$ cat src/rtl/oparb_pkg.sv
// Shared constants and helpers for the output-port round-robin arbiter.
// NREQ must stay within 2..8 and 2**PTR_W must cover NREQ.
package oparb_pkg;

    localparam int unsigned NREQ  = 5;
    localparam int unsigned PTR_W = 3;

    localparam int unsigned IDX_PE = 0;
    localparam int unsigned IDX_S  = 1;
    localparam int unsigned IDX_N  = 2;
    localparam int unsigned IDX_E  = 3;
    localparam int unsigned IDX_W  = 4;

    typedef enum logic {
        VcEven = 1'b0,
        VcOdd  = 1'b1
    } vc_e;

    // Wrap by explicit compare so a non-power-of-two NREQ rotates correctly.
    function automatic logic [PTR_W-1:0] ptr_inc(input logic [PTR_W-1:0] p);
        return (p == PTR_W'(NREQ - 1)) ? '0 : p + 1'b1;
    endfunction

endpackage

$ cat src/rtl/rr_pick.sv
// Combinational round-robin picker: first set request at or above ptr,
// wrapping modulo NREQ.
module rr_pick
    import oparb_pkg::*;
(
    input  logic [NREQ-1:0]  req,
    input  logic [PTR_W-1:0] ptr,
    output logic             any,
    output logic [PTR_W-1:0] idx,
    output logic [NREQ-1:0]  onehot
);

    // Doubled vector turns the wrapped scan into a plain upward search.
    logic [2*NREQ-1:0] req2;
    logic [PTR_W-1:0]  base;

    assign req2 = {req, req};
    assign base = (ptr < PTR_W'(NREQ)) ? ptr : '0;

    always_comb begin
        int pos;
        int wrapped;
        any     = 1'b0;
        idx     = '0;
        onehot  = '0;
        pos     = 0;
        wrapped = 0;
        for (int k = 0; k < int'(NREQ); k++) begin
            pos     = int'(base) + k;
            wrapped = (pos >= int'(NREQ)) ? pos - int'(NREQ) : pos;
            if (!any && req2[pos]) begin
                any             = 1'b1;
                idx             = PTR_W'(wrapped);
                onehot[wrapped] = 1'b1;
            end
        end
    end

endmodule

$ cat src/rtl/oparb.sv
// Per-output-port round-robin arbiter with independent fairness pointers for
// the even and odd virtual channels; grants only into an empty VC buffer.
module oparb
    import oparb_pkg::*;
(
    input  logic            clk,
    input  logic            reset,
    input  logic            polarity,
    input  logic [NREQ-1:0] req_even,
    input  logic [NREQ-1:0] req_odd,
    input  logic            empty_even,
    input  logic            empty_odd,
    output logic [NREQ-1:0] grant,
    output logic            grant_vc,
    output logic            grant_valid
);

    logic [NREQ-1:0]  grant_q, grant_d;
    logic             grant_vc_q, grant_vc_d;
    logic             grant_valid_q, grant_valid_d;
    logic [PTR_W-1:0] ptr_even_q, ptr_even_d;
    logic [PTR_W-1:0] ptr_odd_q, ptr_odd_d;
    logic [NREQ-1:0]  last_grant_q, last_grant_d;
    vc_e              last_vc_q, last_vc_d;

    logic [NREQ-1:0]  eff_even, eff_odd;
    logic             any_even, any_odd;
    logic [PTR_W-1:0] idx_even, idx_odd;
    logic [NREQ-1:0]  oh_even, oh_odd;

    // Mask the requester granted last cycle on this VC: its buffer-empty flag
    // has not yet dropped, so it would otherwise win twice.
    always_comb begin
        eff_even = req_even;
        eff_odd  = req_odd;
        if (last_vc_q == VcEven) begin
            eff_even = req_even & ~last_grant_q;
        end else begin
            eff_odd  = req_odd & ~last_grant_q;
        end
    end

    rr_pick u_pick_even (
        .req    (eff_even),
        .ptr    (ptr_even_q),
        .any    (any_even),
        .idx    (idx_even),
        .onehot (oh_even)
    );

    rr_pick u_pick_odd (
        .req    (eff_odd),
        .ptr    (ptr_odd_q),
        .any    (any_odd),
        .idx    (idx_odd),
        .onehot (oh_odd)
    );

    always_comb begin
        grant_d       = '0;
        grant_vc_d    = polarity;
        grant_valid_d = 1'b0;
        ptr_even_d    = ptr_even_q;
        ptr_odd_d     = ptr_odd_q;
        last_grant_d  = '0;
        last_vc_d     = VcEven;
        if (polarity == VcOdd) begin
            if (empty_odd && any_odd) begin
                grant_d       = oh_odd;
                grant_valid_d = 1'b1;
                ptr_odd_d     = ptr_inc(idx_odd);
                last_grant_d  = oh_odd;
                last_vc_d     = VcOdd;
            end
        end else begin
            if (empty_even && any_even) begin
                grant_d       = oh_even;
                grant_valid_d = 1'b1;
                ptr_even_d    = ptr_inc(idx_even);
                last_grant_d  = oh_even;
                last_vc_d     = VcEven;
            end
        end
    end

    always_ff @(posedge clk) begin
        if (reset) begin
            grant_q       <= '0;
            grant_vc_q    <= 1'b0;
            grant_valid_q <= 1'b0;
            ptr_even_q    <= '0;
            ptr_odd_q     <= '0;
            last_grant_q  <= '0;
            last_vc_q     <= VcEven;
        end else begin
            grant_q       <= grant_d;
            grant_vc_q    <= grant_vc_d;
            grant_valid_q <= grant_valid_d;
            ptr_even_q    <= ptr_even_d;
            ptr_odd_q     <= ptr_odd_d;
            last_grant_q  <= last_grant_d;
            last_vc_q     <= last_vc_d;
        end
    end

    assign grant       = grant_q;
    assign grant_vc    = grant_vc_q;
    assign grant_valid = grant_valid_q;

endmodule

$ cat config.mk
export PLATFORM = asap7
export DESIGN_NAME = oparb
export DESIGN_NICKNAME = d
export VERILOG_FILES = /design/src/rtl/oparb_pkg.sv /design/src/rtl/rr_pick.sv /design/src/rtl/oparb.sv
export SDC_FILE = /design/constraint.sdc
export NUM_CORES = 1
export LEC_CHECK = 0
export BUFFER_PORTS_ARGS = -buffer_cell BUFx2_ASAP7_75t_R
export CORE_MARGIN = 0.5
export CORE_UTILIZATION = 30
export CORNER = TC
export DETAILED_ROUTE_END_ITERATION = 16
export PLACE_DENSITY = 0.55
export SYNTH_ARGS = -nofsm -noshare
export SYNTH_HDL_FRONTEND = slang
export SYNTH_SLANG_ARGS = --single-unit
$ cat constraint.sdc
# times in ps, capacitances in fF
create_clock -name clk -period 457 [get_ports clk]
set_clock_uncertainty 15 [all_clocks]
set_input_delay 91.4 -clock clk [delete_from_list [all_inputs] [get_ports clk]]
set_output_delay 91.4 -clock clk [all_outputs]
set_load 3 [all_outputs]
$ cat asap7_excerpts/config.mk
# Some lines of asap7/config.mk
# A value set with ?= is a default, which the design's own settings replace.
export DONT_USE_CELLS          = *x1p*_ASAP7* *xp*_ASAP7*
export DONT_USE_CELLS          += SDF* ICG*
export MIN_ROUTING_LAYER       ?= M2
export MIN_CLK_ROUTING_LAYER   ?= M4
export MAX_ROUTING_LAYER       ?= M7
$ cat asap7_excerpts/tech.lef
# Some lines of asap7/lef/asap7_tech_1x_201209.lef
LAYER M2
  TYPE ROUTING ;
  DIRECTION HORIZONTAL ;
  WIDTH 0.018 ;
  PITCH 0.045 0.036 ;
END M2
LAYER M3
  TYPE ROUTING ;
  DIRECTION VERTICAL ;
  PITCH 0.036 ;
  WIDTH 0.018 ;
END M3
LAYER M4
  TYPE ROUTING ;
  DIRECTION HORIZONTAL ;
  PITCH 0.048 ;
  WIDTH 0.024 ;
END M4
LAYER M5
  TYPE ROUTING ;
  DIRECTION VERTICAL ;
  PITCH 0.048 ;
  WIDTH 0.024 ;
END M5
LAYER M6
  TYPE ROUTING ;
  DIRECTION HORIZONTAL ;
  PITCH 0.064 ;
  WIDTH 0.032 ;
END M6
LAYER M7
  TYPE ROUTING ;
  DIRECTION VERTICAL ;
  PITCH 0.064 ;
  WIDTH 0.032 ;
  TYPE ROUTING ;
  DIRECTION VERTICAL ;
END M7
# Some lines of asap7/lef/asap7sc7p5t_28_R_1x_220121a.lef
SITE asap7sc7p5t
  CLASS CORE ;
  SIZE 0.054 BY 0.270 ;
END asap7sc7p5t
$ cat asap7_excerpts/setRC.tcl
# Some lines of asap7/setRC.tcl
# Resistance in kohm and capacitance in fF, per um of wire. Final timing uses extracted values instead.
set_layer_rc -layer M2 -resistance 4.62311E-02 -capacitance 1.84542E-01
set_layer_rc -layer M3 -resistance 3.63251E-02 -capacitance 1.53955E-01
set_layer_rc -layer M4 -resistance 2.03083E-02 -capacitance 1.89434E-01
set_layer_rc -layer M5 -resistance 1.93005E-02 -capacitance 1.71593E-01
set_layer_rc -layer M6 -resistance 1.18619E-02 -capacitance 1.76146E-01
set_layer_rc -layer M7 -resistance 1.25311E-02 -capacitance 1.47030E-01
set_wire_rc -signal -resistance 3.23151E-02 -capacitance 1.73323E-01
set_wire_rc -clock -resistance 5.13971E-02 -capacitance 1.44549E-01
$ cat asap7_excerpts/cells.lib
/* An excerpt, not the whole library; the values are those that the flow read. Cells: for some kinds
   of gate, the type with the most total area after synthesis of the first run. Some cells of the
   worst setup path after layout of the first run are included. Delay tables are given for some arcs
   of that path, cut to the rows and columns near its slews and loads. Where several tables fit an
   arc's edges, the slowest sets its delay; tables that set no delay on this path are left out. All
   files have the units and conditions of the first. Other cells, attributes and tables are omitted.
   */
/* asap7/lib/NLDM/asap7sc7p5t_AO_RVT_TT_nldm_211120.lib.gz */
library (asap7sc7p5t_AO_RVT_TT_nldm_211120) {
  delay_model : table_lookup;
  capacitive_load_unit (1,ff);
  leakage_power_unit : "1pW";
  time_unit : "1ps";
  voltage_unit : "1V";
  nom_temperature : 25;
  nom_voltage : 0.7;
  operating_conditions (PVT_0P7V_25C) {
    process : 1;
    temperature : 25;
    voltage : 0.7;
  }
  lu_table_template (delay_template_7x7_x1) {
    variable_1 : input_net_transition;
    variable_2 : total_output_net_capacitance;
  }
  cell (AO21x1_ASAP7_75t_R) {
    area : 0.08748;
    leakage_power () {
      value : 121.333;
    }
    pin (Y) {
      direction : output;
      function : "(A1 * A2) + (B)";
      max_capacitance : 46.08;
      timing () {
        related_pin : "A2";
        timing_sense : positive_unate;
        timing_type : combinational;
        cell_rise (delay_template_7x7_x1) {
          index_1 ("20, 40");
          index_2 ("5.76, 11.52, 23.04");
          values ( \
            "42.0399, 64.8235, 110.225", \
            "46.37, 69.168, 114.581" \
          );
        }
      }
    }
    pin (A1) {
      direction : input;
      capacitance : 0.556025;
      rise_capacitance : 0.556025;
      fall_capacitance : 0.547479;
    }
    pin (A2) {
      direction : input;
      capacitance : 0.57002;
      rise_capacitance : 0.57002;
      fall_capacitance : 0.56961;
    }
    pin (B) {
      direction : input;
      capacitance : 0.570737;
      rise_capacitance : 0.56451;
      fall_capacitance : 0.570737;
    }
  }
  cell (AOI21x1_ASAP7_75t_R) {
    area : 0.11664;
    pin (Y) {
      direction : output;
      function : "(!A1 * !B) + (!A2 * !B)";
      max_capacitance : 23.04;
      timing () {
        related_pin : "B";
        timing_sense : negative_unate;
        timing_type : combinational;
        when : "(A1 * !A2)";
        cell_rise (delay_template_7x7_x1) {
          index_1 ("10, 20, 40");
          index_2 ("2.88, 5.76, 11.52");
          values ( \
            "20.4118, 31.6265, 53.9589", \
            "23.5692, 34.8207, 57.2122", \
            "30.0869, 41.5055, 63.7484" \
          );
        }
      }
    }
    pin (A1) {
      direction : input;
      capacitance : 1.11252;
      rise_capacitance : 1.09883;
      fall_capacitance : 1.11252;
    }
    pin (A2) {
      direction : input;
      capacitance : 0.963289;
      rise_capacitance : 0.963289;
      fall_capacitance : 0.962465;
    }
    pin (B) {
      direction : input;
      capacitance : 1.13437;
      rise_capacitance : 1.13437;
      fall_capacitance : 1.1324;
    }
  }
}
/* asap7/lib/NLDM/asap7sc7p5t_INVBUF_RVT_TT_nldm_220122.lib.gz */
library (asap7sc7p5t_INVBUF_RVT_TT_nldm_211120) {
  lu_table_template (delay_template_7x7_x1) {
    variable_1 : input_net_transition;
    variable_2 : total_output_net_capacitance;
  }
  cell (INVx2_ASAP7_75t_R) {
    area : 0.05832;
    pin (Y) {
      direction : output;
      function : "!A";
      max_capacitance : 92.16;
      timing () {
        related_pin : "A";
        timing_sense : negative_unate;
        timing_type : combinational;
        cell_fall (delay_template_7x7_x1) {
          index_1 ("40, 80, 160");
          index_2 ("2.88, 5.76");
          values ( \
            "17.2747, 24.2315", \
            "22.9061, 32.6405", \
            "30.1373, 43.4081" \
          );
        }
      }
    }
    pin (A) {
      direction : input;
      capacitance : 1.19281;
      rise_capacitance : 1.19281;
      fall_capacitance : 1.19161;
    }
  }
}
/* asap7/lib/NLDM/asap7sc7p5t_OA_RVT_TT_nldm_211120.lib.gz */
library (asap7sc7p5t_OA_RVT_TT_nldm_211120) {
  lu_table_template (delay_template_7x7_x1) {
    variable_1 : input_net_transition;
    variable_2 : total_output_net_capacitance;
  }
  cell (OA21x2_ASAP7_75t_R) {
    area : 0.10206;
    leakage_power () {
      value : 177.822;
    }
    pin (Y) {
      direction : output;
      function : "(A1 * B) + (A2 * B)";
      max_capacitance : 92.16;
      timing () {
        related_pin : "A2";
        timing_sense : positive_unate;
        timing_type : combinational;
        cell_rise (delay_template_7x7_x1) {
          index_1 ("20, 40, 80");
          index_2 ("1.44, 2.88");
          values ( \
            "25.0815, 28.7889", \
            "30.4579, 34.2161", \
            "37.5219, 41.3087" \
          );
        }
      }
    }
    pin (A1) {
      direction : input;
      capacitance : 0.554684;
      rise_capacitance : 0.547145;
      fall_capacitance : 0.554684;
    }
    pin (A2) {
      direction : input;
      capacitance : 0.584891;
      rise_capacitance : 0.583924;
      fall_capacitance : 0.584891;
    }
    pin (B) {
      direction : input;
      capacitance : 0.572654;
      rise_capacitance : 0.572654;
      fall_capacitance : 0.565111;
    }
  }
}
/* asap7/lib/NLDM/asap7sc7p5t_SEQ_RVT_TT_nldm_220123.lib */
library (asap7sc7p5t_SEQ_RVT_TT_nldm_220123) {
  lu_table_template (delay_template_7x7) {
    variable_1 : input_net_transition;
    variable_2 : total_output_net_capacitance;
  }
  cell (DFFHQNx1_ASAP7_75t_R) {
    area : 0.2916;
    leakage_power () {
      value : 229.737;
    }
    pin (QN) {
      direction : output;
      function : "IQN";
      max_capacitance : 46.08;
      timing () {
        related_pin : "CLK";
        timing_sense : non_unate;
        timing_type : rising_edge;
        cell_rise (delay_template_7x7) {
          index_1 ("20, 40");
          index_2 ("5.76, 11.52, 23.04");
          values ( \
            "77.9935, 101.628, 147.28", \
            "83.3979, 107.046, 152.682" \
          );
        }
      }
    }
    pin (CLK) {
      direction : input;
      capacitance : 0.474736;
      rise_capacitance : 0.474467;
      fall_capacitance : 0.474736;
    }
    pin (D) {
      direction : input;
      capacitance : 0.558822;
      rise_capacitance : 0.558822;
      fall_capacitance : 0.555706;
    }
    ff (IQN,IQNN) {
      clocked_on : "CLK";
      next_state : "!D";
    }
  }
}
/* asap7/lib/NLDM/asap7sc7p5t_SIMPLE_RVT_TT_nldm_211120.lib.gz */
library (asap7sc7p5t_SIMPLE_RVT_TT_nldm_211120) {
  lu_table_template (delay_template_7x7_x1) {
    variable_1 : input_net_transition;
    variable_2 : total_output_net_capacitance;
  }
  cell (AND2x2_ASAP7_75t_R) {
    area : 0.08748;
    leakage_power () {
      value : 149.786;
    }
    pin (Y) {
      direction : output;
      function : "(A * B)";
      max_capacitance : 92.16;
      timing () {
        related_pin : "B";
        timing_sense : positive_unate;
        timing_type : combinational;
        cell_fall (delay_template_7x7_x1) {
          index_1 ("20, 40, 80, 160");
          index_2 ("2.88, 5.76, 11.52");
          values ( \
            "27.4639, 32.7735, 42.4365", \
            "34.0313, 39.3245, 49.0644", \
            "43.3393, 48.9381, 58.8166", \
            "56.5145, 62.5248, 72.6568" \
          );
        }
      }
    }
    pin (A) {
      direction : input;
      capacitance : 0.483326;
      rise_capacitance : 0.483326;
      fall_capacitance : 0.470103;
    }
    pin (B) {
      direction : input;
      capacitance : 0.526322;
      rise_capacitance : 0.526025;
      fall_capacitance : 0.526322;
    }
  }
  cell (NAND2x1_ASAP7_75t_R) {
    area : 0.08748;
    leakage_power () {
      value : 91.2355;
    }
    pin (Y) {
      direction : output;
      function : "(!A) + (!B)";
      max_capacitance : 46.08;
      timing () {
        related_pin : "A";
        timing_sense : negative_unate;
        timing_type : combinational;
        cell_rise (delay_template_7x7_x1) {
          index_1 ("20, 40");
          index_2 ("0.72, 1.44, 2.88");
          values ( \
            "15.7507, 18.7545, 24.5881", \
            "21.3315, 25.3203, 32.1452" \
          );
        }
      }
    }
    pin (A) {
      direction : input;
      capacitance : 0.990183;
      rise_capacitance : 0.990183;
      fall_capacitance : 0.953971;
    }
    pin (B) {
      direction : input;
      capacitance : 0.990331;
      rise_capacitance : 0.988843;
      fall_capacitance : 0.990331;
    }
  }
}
After elaboration in Yosys (flattened, before gate mapping) --
Cells that the tools add are included. Widths: inputs -> output; s select.
Word-level totals: bits in registers 14, output and inout port bits 7, logic and storage cells 213, input port bits 15
Operators by class: add/sub/neg operators 20, reductions and logical operators 31, order comparisons 42, equal/unequal tests 2, bitwise operators 12, mux-type cells 100
Operator list (number):
- $ge 32x1->1 const B | 10
- $lt 32x5->1 const B | 10
- $mux 32 | 10
- $ge 32x4->1 const B | 8
- $lt 32x6->1 const B | 8
- $sub 32x4->32 const B | 8
- $mux 5 | 15
- $mux 3 | 14
- $mux 1 | 41
- $or 5x5->5 | 8
- $bmux 1 s4 | 8
- $demux 1 s3 | 10
- $logic_and 1x1->1 | 20
- $add 3x2->4 const B | 4
- $and 5x5->5 | 2
- $lt 3x5->1 const B | 2
- $add 3x1->4 const B | 2
- $add 3x3->4 const B | 2
- $logic_not 1->1 | 8
- $sub 3x3->4 const B | 2
- $add 3x1->3 const B | 2
- $bmux 1 s3 | 2
- $eq 3x3->1 const B | 2
- $ge 3x3->1 const B | 2
- 5 further kinds | 7

Longest topological paths before layout --
Gate-level depths: netlist of the first run.
depth after elaboration 21, depth in mapped cells 11, depth with buffers taken out 9

Modules after synthesis --
A second synthesis of the first run with hierarchy kept.
Second synthesis, totals: cells, all modules 306, area, all modules 33.811 um2
By module, submodules not included:
- rr_pick (u_pick_odd) | area an instance 12.408 um2, cells each 121, instances 1, sequential area each 0.000 um2
- rr_pick (u_pick_even) | area an instance 11.474 um2, cells each 109, instances 1, sequential area each 0.000 um2
- oparb | area an instance 9.929 um2, cells each 76, instances 1, sequential area each 4.082 um2

Worst setup path after synthesis of the first run --
No wires, ideal clock.
path type register to register, start point reg ptr_odd_q[0], end point reg ptr_odd_q[0], library setup time 21.6 ps, path slack 47.1 ps, arrival 373.3 ps, cell stages (with the launch flop) 10, data required time 420.4 ps, buffers on the path 0, cells stage by stage DFFHQNx1 > NAND2x2 > XNOR2x2 > AO222x2 > AO21x2 > OA211x2 > OA211x2 > OR4x1 > OR5x1 > AOI21x1
On the way: word-level cells in the longest chain between the ends 19, elaborated cells between the ends (all ways) 58
Ends and longest elaborated chain:
- from (decl) | line oparb.sv:22 | logic [PTR_W-1:0] ptr_odd_q, ptr_odd_d;
- from (signal assigned) | line oparb.sv:100 | ptr_odd_q <= ptr_odd_d;
- $lt 3x3->1 | line rr_pick.sv:18 | assign base = (ptr < PTR_W'(NREQ)) ? ptr : '0;
- $mux 3 (*) | line rr_pick.sv:18
- $add 3x1->4 or $bmux 1 s3 (tied branches) | line rr_pick.sv:29, rr_pick.sv:31
- $bmux 1 s4 or $mux 1 (tied branches) | line rr_pick.sv:31 | if (!any && req2[pos]) begin
- $mux 1 (not written as such) | line rr_pick.sv:31
- $mux 1 (not written as such) or $logic_not 1->1 (tied branches) | line rr_pick.sv:31
- $logic_and 1x1->1 | line rr_pick.sv:31
- $mux 1 | line rr_pick.sv:31
- [... 3 more ...]
- $logic_not 1->1 | line rr_pick.sv:31
- $logic_and 1x1->1 | line rr_pick.sv:31
- $mux 1 | line rr_pick.sv:31
- $logic_not 1->1 | line rr_pick.sv:31
- $logic_and 1x1->1 | line rr_pick.sv:31
- $mux 3 or $mux 1 (tied branches) | line rr_pick.sv:31
- $add 3x1->3 (tied with other cells) | line oparb_pkg.sv:21 | return (p == PTR_W'(NREQ - 1)) ? '0 : p + 1'b1;
- $mux 3 or $reduce_and 2->1 (tied branches)
Every way passes the cells marked *; elsewhere a longest branch is shown, timed or not. The select of a mux whose other input is x is not followed. A chain may end at the register's enable or synchronous reset.

Final worst setup path of the first run --
start point reg ptr_odd_q[1], end point reg ptr_odd_q[1]
Same word-level chain as after synthesis.

Cells and area after synthesis of the first run, for the excerpt's cell types --
Instances and area:
- DFFHQNx1 | number 14, total area 4.082 um2
- OA21x2 | number 24, total area 2.449 um2
- AND2x2 | number 25, total area 2.187 um2
- AO21x1 | number 23, total area 2.012 um2
- AOI21x1 | number 12, total area 1.400 um2
- NAND2x1 | number 16, total area 1.400 um2
- INVx2 | number 4, total area 0.233 um2
- other types (36) | number 149, total area 16.373 um2
- total | number 267, total area 30.137 um2

Slew, load and delay along the final worst setup path of the first run --
Extracted parasitics: loads include the wires, and delays are computed at the effective capacitance, not at the whole load.
Launch: path type register to register, clock arrival at the launching flip-flop 42.2 ps
Arc by arc:
- DFFHQNx1 | arc CLK to QN, transitions rise to rise, input wire delay 0.0 ps, input slew 25.5 ps, fanout 6, load capacitance 6.06 fF, arc delay 80.6 ps, arrival at the output 122.8 ps
- INVx1 | arc A to Y, transitions rise to fall, input wire delay 0.2 ps, input slew 64.9 ps, fanout 6, load capacitance 4.23 fF, arc delay 35.7 ps, arrival at the output 158.7 ps
- AND2x2 | arc B to Y, transitions fall to fall, input wire delay 0.2 ps, input slew 44.2 ps, fanout 12, load capacitance 9.34 fF, arc delay 45.3 ps, arrival at the output 204.3 ps
- AO32x1 | arc A2 to Y, transitions fall to fall, input wire delay 2.0 ps, input slew 39.7 ps, fanout 2, load capacitance 1.97 fF, arc delay 42.3 ps, arrival at the output 248.6 ps
- AOI21x1 | arc B to Y, transitions fall to rise, input wire delay 0.2 ps, input slew 20.8 ps, fanout 8, load capacitance 6.15 fF, arc delay 36.1 ps, arrival at the output 284.9 ps
- AND5x2 | arc C to Y, transitions rise to rise, input wire delay 1.2 ps, input slew 61.6 ps, fanout 5, load capacitance 4.42 fF, arc delay 55.0 ps, arrival at the output 341.0 ps
- AO21x1 | arc A2 to Y, transitions rise to rise, input wire delay 0.7 ps, input slew 30.4 ps, fanout 6, load capacitance 7.50 fF, arc delay 50.4 ps, arrival at the output 392.1 ps
- INVx2 | arc A to Y, transitions rise to fall, input wire delay 1.6 ps, input slew 72.9 ps, fanout 4, load capacitance 4.13 fF, arc delay 25.8 ps, arrival at the output 419.5 ps
- NAND2x1 | arc A to Y, transitions fall to rise, input wire delay 0.2 ps, input slew 31.4 ps, fanout 1, load capacitance 0.72 fF, arc delay 18.9 ps, arrival at the output 438.6 ps
- OA21x2 | arc A2 to Y, transitions rise to rise, input wire delay 0.1 ps, input slew 21.3 ps, fanout 1, load capacitance 0.66 fF, arc delay 23.4 ps, arrival at the output 462.1 ps
End of the path: arrival 462.2 ps, data required time 476.2 ps, path slack 14.1 ps

==> impl_metrics.csv, run 1 <==
group,metric,value,unit
outcome,outcome,"complete, no violations",
grt,grt_pass1_wl,1.20,mm
timing,drv_slew,0,
detailed_routing,drcViolationCount,0,
synth,avgSynthCellArea,0.113,sq um
clock_network,cts_buffer_depth,2,
synth,synthArstFlopShare,0,%
placement,placed_area,33.8,sq um
floorplan,ios,22,
timing,hold-worst-slack,53.2,ps
clock_network,tritoncts,"built",
detailed_routing,dr.first_iter.drc_count,139,
floorplan,row_count,36,
floorplan,coreArea,96.6,sq um
worst_setup_path,critPathCaptureType,"register",
detailed_routing,vias_per_cell,7.86,
worst_setup_path,crit_required,476,ps
synth,synthCells,267,
detailed_routing,ant_nets,0,
clock_network,cts-resized-gates,0,
placement,numPortBuffers,21,
detailed_routing,m4WireLength,95,um
clock_network,cts_root_buffer,"BUFx2",
worst_setup_path,crit_type,"register to register",
min_path,hold_class,"primary input to register",
power_and_ir_drop,ir_worst_vdd,0.00174,V
timing,period_minus_slack,443,ps
synth,ys_types,43,
flow_run,maxCapViolations,0,
floorplan,die-height,11.0,um
timing,max_freq,2.26,GHz
timing,grt_setup_unrepaired,"no",
clock_network,clock-sinks,14,
detailed_routing,wl_per_cell,2.11,um
detailed_routing,wl_m3,368,um
layout,fin_area,34.1,sq um
clock_network,hold_buffers,0,
clock_network,insertion_delay,43,ps
layout,drive_gt1_share,40.1,%
timing,max_slew_margin,72.9,%
timing,finalHoldViolations,0,
synth,synth_nets,282,
detailed_routing,drtPass1Iterations,4,
worst_setup_path,crit_arrival,462,ps
layout,n_fill_cell,486,
clock_network,clk_pin_slew,27,ps
layout,multiInputGateArea,24.0,sq um
layout,layout.area.seq,4.08,sq um
placement,hpwl,609,um
synth,synth_common_cells,"AND2x2, OA21x2, AO21x1",
worst_setup_path,crit_path_start_kind,"register",
detailed_routing,wl_m2,291,um
timing,tns,0,ps
layout,n_antenna_cell,0,
worst_setup_path,cp_max_fo,12,
floorplan,die_x,11.0,um
timing,setup-violations-final,0,
synth,synth-seq-cells,14,
clock_network,numCtsBuffers,3,
synth,yosysSeqAreaShare,13.5,%
synth,synth.area.top_cells,"DFFHQNx1, OA21x2, AND2x2",
synth,ys_warn_count,1,
floorplan,start_util,31.2,%
synth,synth_area,30.1,sq um
detailed_routing,drt_wl_total,768,um
power_and_ir_drop,powerDensity,8380,nW/um^2
grt,grtUsageTotal,7.53,%
timing,worst_slew_pin_slew,86.9,ps
placement,place.gp.congestion,0.593,
clock_network,htreeDepth,1,
synth,synth_ff_type,"DFFHQNx1",
layout,area_growth,13.3,%
power_and_ir_drop,p_leak,28.6,nW
grt,grt_max_degree,16,
synth,synth_top_area_share,13.5,%
detailed_routing,vias,2861,
synth,synth_top_area_cell,"DFFHQNx1",
clock_network,cts_setup_buffers,0,
grt,grt_pass1_vias,2477,
grt,gr-total-overflow,0,
timing,min_period_over_period,96.9,%
synth,yosysMostFrequentCell,"AND2x2",
layout,fin_nets,308,
floorplan,die_area,121,sq um
-- worst paths after layout --
| check | from | endpoint | slack [ps] | cells after the start |
|---|---|---|---|---|
| hold / removal | polarity | grant_vc$_SDFF_PP0_ | 53 | 2 |
| hold reg to reg | ptr_odd_q[2]$_SDFFE_PP0P_ | ptr_odd_q[2]$_SDFFE_PP0P_ | 74 | 3 |
| setup / recovery | ptr_odd_q[1]$_SDFFE_PP0P_ | ptr_odd_q[1]$_SDFFE_PP0P_ | 14 | 9 |
| setup reg to reg | ptr_odd_q[1]$_SDFFE_PP0P_ | ptr_odd_q[1]$_SDFFE_PP0P_ | 14 | 9 |
-- stage by stage --
stage	total power, mW	util (%)	std cells	setup slack [ps]
5_1_grt	0.296	35.3	364	8.24
3_5_place_dp	0.262	35.0	360	15.1
2_1_floorplan	0.233	-	267	47.1
3_3_place_gp	0.263	35.0	360	19.1
4_1_cts	0.284	35.3	364	21.7
6_report	0.286	35.3	364	14.1
-- flip-flops by register name (all words and copies together), names as in the netlist --
signal        count
grant_valid       1
ptr_odd_q         3
grant_vc          1
ptr_even_q        3
last_grant_q      5
last_vc_q         1
-- critical path, stage by stage, from the launching register on --
cell and delay (ps):
DFFHQNx1 81, INVx1 36, AND2x2 45, AO32x1 42, AOI21x1 36, AND5x2 55, AO21x1 50, INVx2 26
NAND2x1 19, OA21x2 23
-- cell usage in the layout, fill, tap and decap left out, drive strengths merged, types with 4 or more instances in the layout --
| master | netlist | layout |
|---|---|---|
| AND2 | 25 | 25 |
| AND3 | 22 | 22 |
| AND4 | 12 | 12 |
| AO21 | 24 | 24 |
| AO221 | 10 | 10 |
| AO32 | 9 | 9 |
| AOI21 | 12 | 12 |
| BUF | 12 | 37 |
| DFFHQN | 14 | 14 |
| INV | 23 | 23 |
| NAND2 | 17 | 17 |
| NOR2 | 7 | 7 |
| OA21 | 24 | 24 |
| OA211 | 7 | 7 |
| OAI21 | 9 | 9 |
| OR2 | 4 | 4 |
| OR3 | 4 | 4 |
-- report_power, final --
| part | total (mW) | switching, mW | internal (mW) |
|---|---|---|---|
| combinational | 0.214 | 0.119 | 0.0954 |
| clock | 0.0227 | 0.0119 | 0.0107 |
| sequential | 0.0494 | 0.00525 | 0.0441 |
| total | 0.286 | 0.136 | 0.150 |
-- routing by layer --
metal | global-route usage [%] | share of wire (%) | up-vias
M3 | 14.7 | 48 | 258
M6 | 0 | 0 | 0
M4 | 1.81 | 12 | 29
M7 | 0 | 0 | -
M1 | - | - | 1075
M5 | 1.23 | 1.6 | 0
M2 | 18.7 | 38 | 1499
-- area by class of cell --
| cell class | instances | area share (%) |
|---|---|---|
| multi-input cells | 218 | 70.2 |
| well taps | 72 | 6.15 |
| flip-flops and latches | 14 | 12.0 |
| repair buffers | 33 | 7.56 |
| clock buffers | 4 | 0.982 |
| inverters | 23 | 3.12 |
-- cell families (layout without fill, tap and decap cells) --
logic type      Yosys count  count (layout)  share of synthesized area (%)
compound gates          115             115                           46.1
flops                    14              14                           13.5
xor+xnor                  3               3                           1.60
buf+inv                  35              60                           6.92
simple gates            100             100                           31.9
Note: power is estimated with default switching activity, not from simulation.
==> run 2: changes to the inputs <==
==> constraint.sdc (replaced) <==
# times in ps, capacitances in fF
create_clock -name clk -period 420 [get_ports clk]
set_clock_uncertainty 15 [all_clocks]
set_input_delay 84 -clock clk [delete_from_list [all_inputs] [get_ports clk]]
set_output_delay 84 -clock clk [all_outputs]
set_load 3 [all_outputs]
==> run 2 against run 1 <==
Fmax is 7.3% higher. Register-to-register slack lost 7 ps. Via count is 2.9% higher. Global-route usage is 0.31 points higher. Sequential power up 9.9%. Critical path type unchanged. Largest power group unchanged.
==> impl_metrics.csv, run 2 (synthesized netlist as in run 1, its figures left out) <==
group,metric,value,unit
detailed_routing,dr.first_iter.drc_count,104,
grt,gr-total-overflow,0,
floorplan,die_x,11.0,um
grt,grtUsageTotal,7.84,%
detailed_routing,drt_wl_total,799,um
clock_network,tritoncts,"built",
power_and_ir_drop,p_leak,32.4,nW
detailed_routing,ant_nets,0,
worst_setup_path,crit_arrival,428,ps
placement,dp_cells,383,
layout,drive_gt1_share,45.1,%
floorplan,start_util,31.2,%
timing,setup-violations-final,0,
floorplan,ios,22,
worst_setup_path,critPathLaunch,"ptr_odd_q[2]$_SDFFE_PP0P_",
timing,finalHoldViolations,0,
placement,place.gp.congestion,0.599,
detailed_routing,vias_per_cell,7.61,
timing,grt_setup_unrepaired,"no",
worst_setup_path,rr_startpoint,"ptr_odd_q[2]$_SDFFE_PP0P_",
outcome,outcome,"complete, no violations",
grt,grt_pass1_wl,1.25,mm
floorplan,die-height,11.0,um
clock_network,cts_buffer_depth,2,
worst_setup_path,crit_required,435,ps
power_and_ir_drop,powerDensity,8990,nW/um^2
power_and_ir_drop,total_power,327,uW
worst_setup_path,r2r-end,"ptr_odd_q[0]$_SDFFE_PP0P_",
layout,layout.cells.non_filler,387,
worst_setup_path,reg2reg_depth,9,
flow_run,maxCapViolations,0,
layout,final_common_cell,"BUFx3",
layout,fin_nets,331,
floorplan,coreArea,96.6,sq um
clock_network,hold_buffers,0,
detailed_routing,vias,2944,
worst_setup_path,crit_end,"ptr_odd_q[0]$_SDFFE_PP0P_",
clock_network,htreeDepth,1,
floorplan,die_area,121,sq um
worst_setup_path,crit_path_start_kind,"register",
worst_setup_path,critPathCaptureType,"register",
timing,max_slew_margin,73.0,%
clock_network,clock-sinks,14,
timing,min_period_over_period,98.3,%
detailed_routing,drtPass1Iterations,4,
clock_network,clk_pin_slew,27,ps
grt,grt_max_degree,12,
clock_network,cts_root_buffer,"BUFx2",
timing,period_minus_slack,413,ps
power_and_ir_drop,ir_worst_vdd,0.00177,V
layout,largest-register,"last_grant_q",
clock_network,numCtsBuffers,3,
grt,grt_pass1_vias,2603,
layout,largest_reg_flops,5,
placement,hpwl,643,um
worst_setup_path,reg2reg_slack,7,ps
layout,reg_top3,"last_grant_q (5), ptr_even_q (3), ptr_odd_q (3)",
layout,area_growth,20.8,%
timing,max_freq,2.42,GHz
worst_setup_path,cp_max_fo,10,
detailed_routing,wl_per_cell,2.06,um
placement,numPortBuffers,21,
worst_setup_path,crit_type,"register to register",
layout,layout_common_cells,"BUFx3, AND2x2, OA21x2, BUFx2, AO21x1",
timing,worst_slew_pin_slew,86.6,ps
detailed_routing,drcViolationCount,0,
clock_network,insertion_delay,43,ps
timing,hold-worst-slack,46.1,ps
min_path,hold_class,"primary input to register",
floorplan,row_count,36,
placement,post-place-ws,-1.71,ps
timing,drv_slew,0,
timing,tns,0,ps
timing,fin_ws,7.15,ps
layout,n_antenna_cell,0,
-- run 2: cell count changes in the layout (fill, tap and decap cells not counted), sizes merged --
cell,delta
BUF,+23
-- run 2: metrics by stage --
step,util [%],area [sq um]
after floorplan,-,30.1
after global placement,37.3,36.0
after detailed placement,37.3,36.0
after CTS,37.7,36.4
after global routing,37.7,36.4
final,37.7,36.4
-- run 2: metal layers --
metal	track usage (%)	wire, um	vias up
M7	0	0	-
M6	0	0	0
M5	0.681	7	2
M4	1.94	91	20
M3	15.1	369	218
M2	20.3	329	1583
M1	-	-	1121
-- run 2: how the worst min path moves through the flow --
| stage | start | end | cells past startpoint |
|---|---|---|---|
| final | polarity | grant_vc$_SDFF_PP0_ | 2 |
| after global routing | polarity | grant_vc$_SDFF_PP0_ | 2 |
| after CTS | polarity | grant_vc$_SDFF_PP0_ | 2 |
| after floorplan | ptr_even_q[1]$_SDFFE_PP0P_ | ptr_even_q[1]$_SDFFE_PP0P_ | 3 |
| after global placement | ptr_even_q[0]$_SDFFE_PP0P_ | ptr_even_q[0]$_SDFFE_PP0P_ | 2 |
| after detailed placement | ptr_even_q[0]$_SDFFE_PP0P_ | ptr_even_q[0]$_SDFFE_PP0P_ | 2 |
-- run 2: layout make-up --
cell class                      instances  area (sq um)
Inverter                               23          1.08
Multi-Input combinational cell        218          24.0
Sequential cell                        14          4.10
Timing Repair Buffer                   56          4.83
Clock buffer                            4         0.335
Fill cell                             509          60.2
Tap cell                               72          2.10
-- run 2: timing repair --
item	4_1_cts	5_1_grt
setup buffers	0	0
endpoints found under the setup margin	0	3
gates resized for setup	0	2
-- run 2: worst max-delay path, stage by stage (launching register included) --
cell      delay [ps]
DFFHQNx2          78
BUFx3             36
AND3x2            23
AO221x1           38
OA211x2           43
OA211x2           35
OA211x2           32
OR4x1             41
OR5x1             43
AOI21x1           13
-- run 2: where the power goes --
group | switching [mW] | internal [mW]
clock network | 0.0133 | 0.0117
registers | 0.00623 | 0.0481
logic | 0.132 | 0.116
total | 0.151 | 0.176
==> run 3: changes to the inputs <==
==> constraint.sdc (replaced) <==
# times in ps, capacitances in fF
create_clock -name clk -period 520 [get_ports clk]
set_clock_uncertainty 15 [all_clocks]
set_input_delay 104 -clock clk [delete_from_list [all_inputs] [get_ports clk]]
set_output_delay 104 -clock clk [all_outputs]
set_load 3 [all_outputs]
==> run 3 against run 2 <==
Sequential power shrank 14%. Register-to-register slack gained 62 ps. Largest power group unchanged. Design area shrank 8.7%. Power shrank 26%. Via count shrank 4.0%. Clock power shrank 36%. Worst setup slack gained 62 ps. Count of clock-buffer cells in the layout shrank 1. Die area is the same. Non-clock buffer count shrank 32. Cell count shrank 8.5%. Global-route usage shrank 0.13 points.
==> impl_metrics.csv, run 3 (synthesized netlist as in run 1, its figures left out) <==
group,metric,value,unit
placement,hpwl,596,um
layout,reg_top3,"last_grant_q (5), ptr_even_q (3), ptr_odd_q (3)",
detailed_routing,wl_m2,304,um
worst_setup_path,crit_path_start_kind,"register",
detailed_routing,wl_m3,366,um
clock_network,clk_pin_slew,25,ps
power_and_ir_drop,p_leak,26.9,nW
floorplan,die_x,11.0,um
power_and_ir_drop,switching_share,48.4,%
timing,grt_setup_unrepaired,"no",
grt,grt_max_degree,16,
power_and_ir_drop,powerDensity,7290,nW/um^2
detailed_routing,ant_nets,0,
layout,final_common_cell,"AND2x2",
grt,grtUsageTotal,7.72,%
placement,numPortBuffers,21,
grt,grt_pass1_wl,1.24,mm
worst_setup_path,crit_arrival,464,ps
outcome,outcome,"complete, no violations",
power_and_ir_drop,p_clk_share,6.6,%
detailed_routing,drcViolationCount,0,
power_and_ir_drop,total_power,242,uW
timing,fin_ws,69.5,ps
min_path,hold_start,"polarity",
worst_setup_path,cp_max_fo,11,
clock_network,cts-resized-gates,0,
floorplan,coreArea,96.6,sq um
power_and_ir_drop,power.switching,117,uW
worst_setup_path,rr_startpoint,"last_vc_q$_SDFF_PP0_",
worst_setup_path,crit_required,534,ps
detailed_routing,wl_per_cell,2.17,um
power_and_ir_drop,p_seq_share,19.4,%
floorplan,die-height,11.0,um
timing,tns,0,ps
layout,largest-register,"last_grant_q",
grt,grt_busiest_layer,"M2",
clock_network,cts_root_buffer,"BUFx2",
floorplan,ios,22,
placement,place.gp.congestion,0.591,
layout,area_growth,10.3,%
power_and_ir_drop,ir_worst_vdd,0.00160,V
worst_setup_path,reg2reg_depth,9,
worst_setup_path,crit_type,"register to register",
layout,drive_gt1_share,37.9,%
clock_network,tritoncts,"built",
timing,setup-violations-final,0,
layout,n_antenna_cell,0,
timing,min_period_over_period,86.6,%
worst_setup_path,critPathCaptureType,"register",
worst_setup_path,reg2reg_slack,69,ps
timing,max_slew_margin,72.2,%
detailed_routing,dr.first_iter.drc_count,91,
timing,period_minus_slack,451,ps
grt,grt_pass1_vias,2520,
clock_network,numCtsBuffers,3,
clock_network,cts_buffer_depth,2,
layout,layout.cells.non_filler,354,
detailed_routing,vias_per_cell,7.98,
min_path,hold_class,"primary input to register",
detailed_routing,vias,2825,
clock_network,hold_buffers,0,
floorplan,die_area,121,sq um
clock_network,cts_setup_buffers,0,
layout,largest_reg_flops,5,
worst_setup_path,r2r-end,"ptr_even_q[1]$_SDFFE_PP0P_",
timing,max_freq,2.22,GHz
min_path,whs_endpoint,"grant_vc$_SDFF_PP0_",
grt,gr-total-overflow,0,
grt,m4_usage,1.71,%
placement,dp_cells,351,
detailed_routing,m4WireLength,89,um
clock_network,insertion_delay,42,ps
clock_network,clock-sinks,14,
grt,m3_usage,14.7,%
power_and_ir_drop,p_comb_share,74.1,%
layout,finalCoreUtilization,34.4,%
detailed_routing,drtPass1Iterations,4,
clock_network,htreeDepth,1,
flow_run,maxCapViolations,0,
grt,m2_usage,20.3,%
power_and_ir_drop,internal-power,125,uW
floorplan,row_count,36,
placement,post-place-ws,67.5,ps
detailed_routing,drt_wl_total,767,um
layout,fin_nets,299,
timing,drv_slew,0,
min_path,whs_path_depth,2,
floorplan,start_util,31.2,%
timing,worst_slew_pin_slew,88.9,ps
layout,layout_common_cells,"AND2x2, OA21x2, BUFx2",
timing,finalHoldViolations,0,
-- run 3: cell types whose count changed in the layout (fill, tap and decap cells not counted) --
cell / change
INVx2: -1
BUFx6f: -4
INVx1: +1
DFFHQNx1: +1
DFFHQNx2: -1
BUFx3: -28
BUFx4f: -1
-- run 3: layout make-up --
class                   instances  area (sq um)
fillers                       482          63.4
multi-input cells             218          24.0
flip-flops and latches         14          4.08
well taps                      72          2.10
repair buffers                 24          1.79
inverters                      23          1.06
clock buffers                   3         0.219
-- run 3: per-stage QoR --
stage | hold WS (ps) | instance area, sq um
CTS | 66.1 | 33.2
global placement | 81.4 | 33.0
detailed placement | 81.8 | 33.0
floorplan | 75.5 | 30.1
global route | 66.3 | 33.2
finish | 67.6 | 33.2
-- run 3: worst max path at each step --
stage / startpoint / to / slack [ps] / depth (start not counted)
after detailed placement: req_odd[0] / ptr_odd_q[0]$_SDFFE_PP0P_ / 68 / 10
final: last_vc_q$_SDFF_PP0_ / ptr_even_q[1]$_SDFFE_PP0P_ / 69 / 9
after floorplan: req_odd[0] / ptr_odd_q[0]$_SDFFE_PP0P_ / 100 / 9
after global routing: last_vc_q$_SDFF_PP0_ / ptr_even_q[1]$_SDFFE_PP0P_ / 54 / 9
after global placement: req_odd[0] / ptr_odd_q[0]$_SDFFE_PP0P_ / 69 / 10
after CTS: last_vc_q$_SDFF_PP0_ / ptr_even_q[1]$_SDFFE_PP0P_ / 74 / 9
-- run 3: worst max-delay path, stage by stage, from the launching register on --
cell and delay (ps):
DFFHQNx1 91, INVx1 52, OA21x2 47, AOI22x1 30
AND3x1 36, AO211x2 41, AND3x2 46, AOI211x1 31
AND2x2 31, OAI22x1 13
-- run 3: power by group through the flow --
| stage | sequential [mW] | combinational, mW | clock [mW] |
|---|---|---|---|
| final | 0.0469 | 0.179 | 0.0159 |
| after global routing | 0.0473 | 0.187 | 0.0172 |
| after CTS | 0.0469 | 0.178 | 0.0164 |
| after detailed placement | 0.0482 | 0.177 | 0 |
| after global placement | 0.0484 | 0.178 | 0 |
| after floorplan | 0.0438 | 0.161 | 0 |
-- run 3: metal layers --
metal  part of all wire, %  vias up
M2                      40     1510
M7                       0        -
M4                      12       17
M3                      48      242
M5                    0.78        0
M6                       0        0
M1                       -     1056
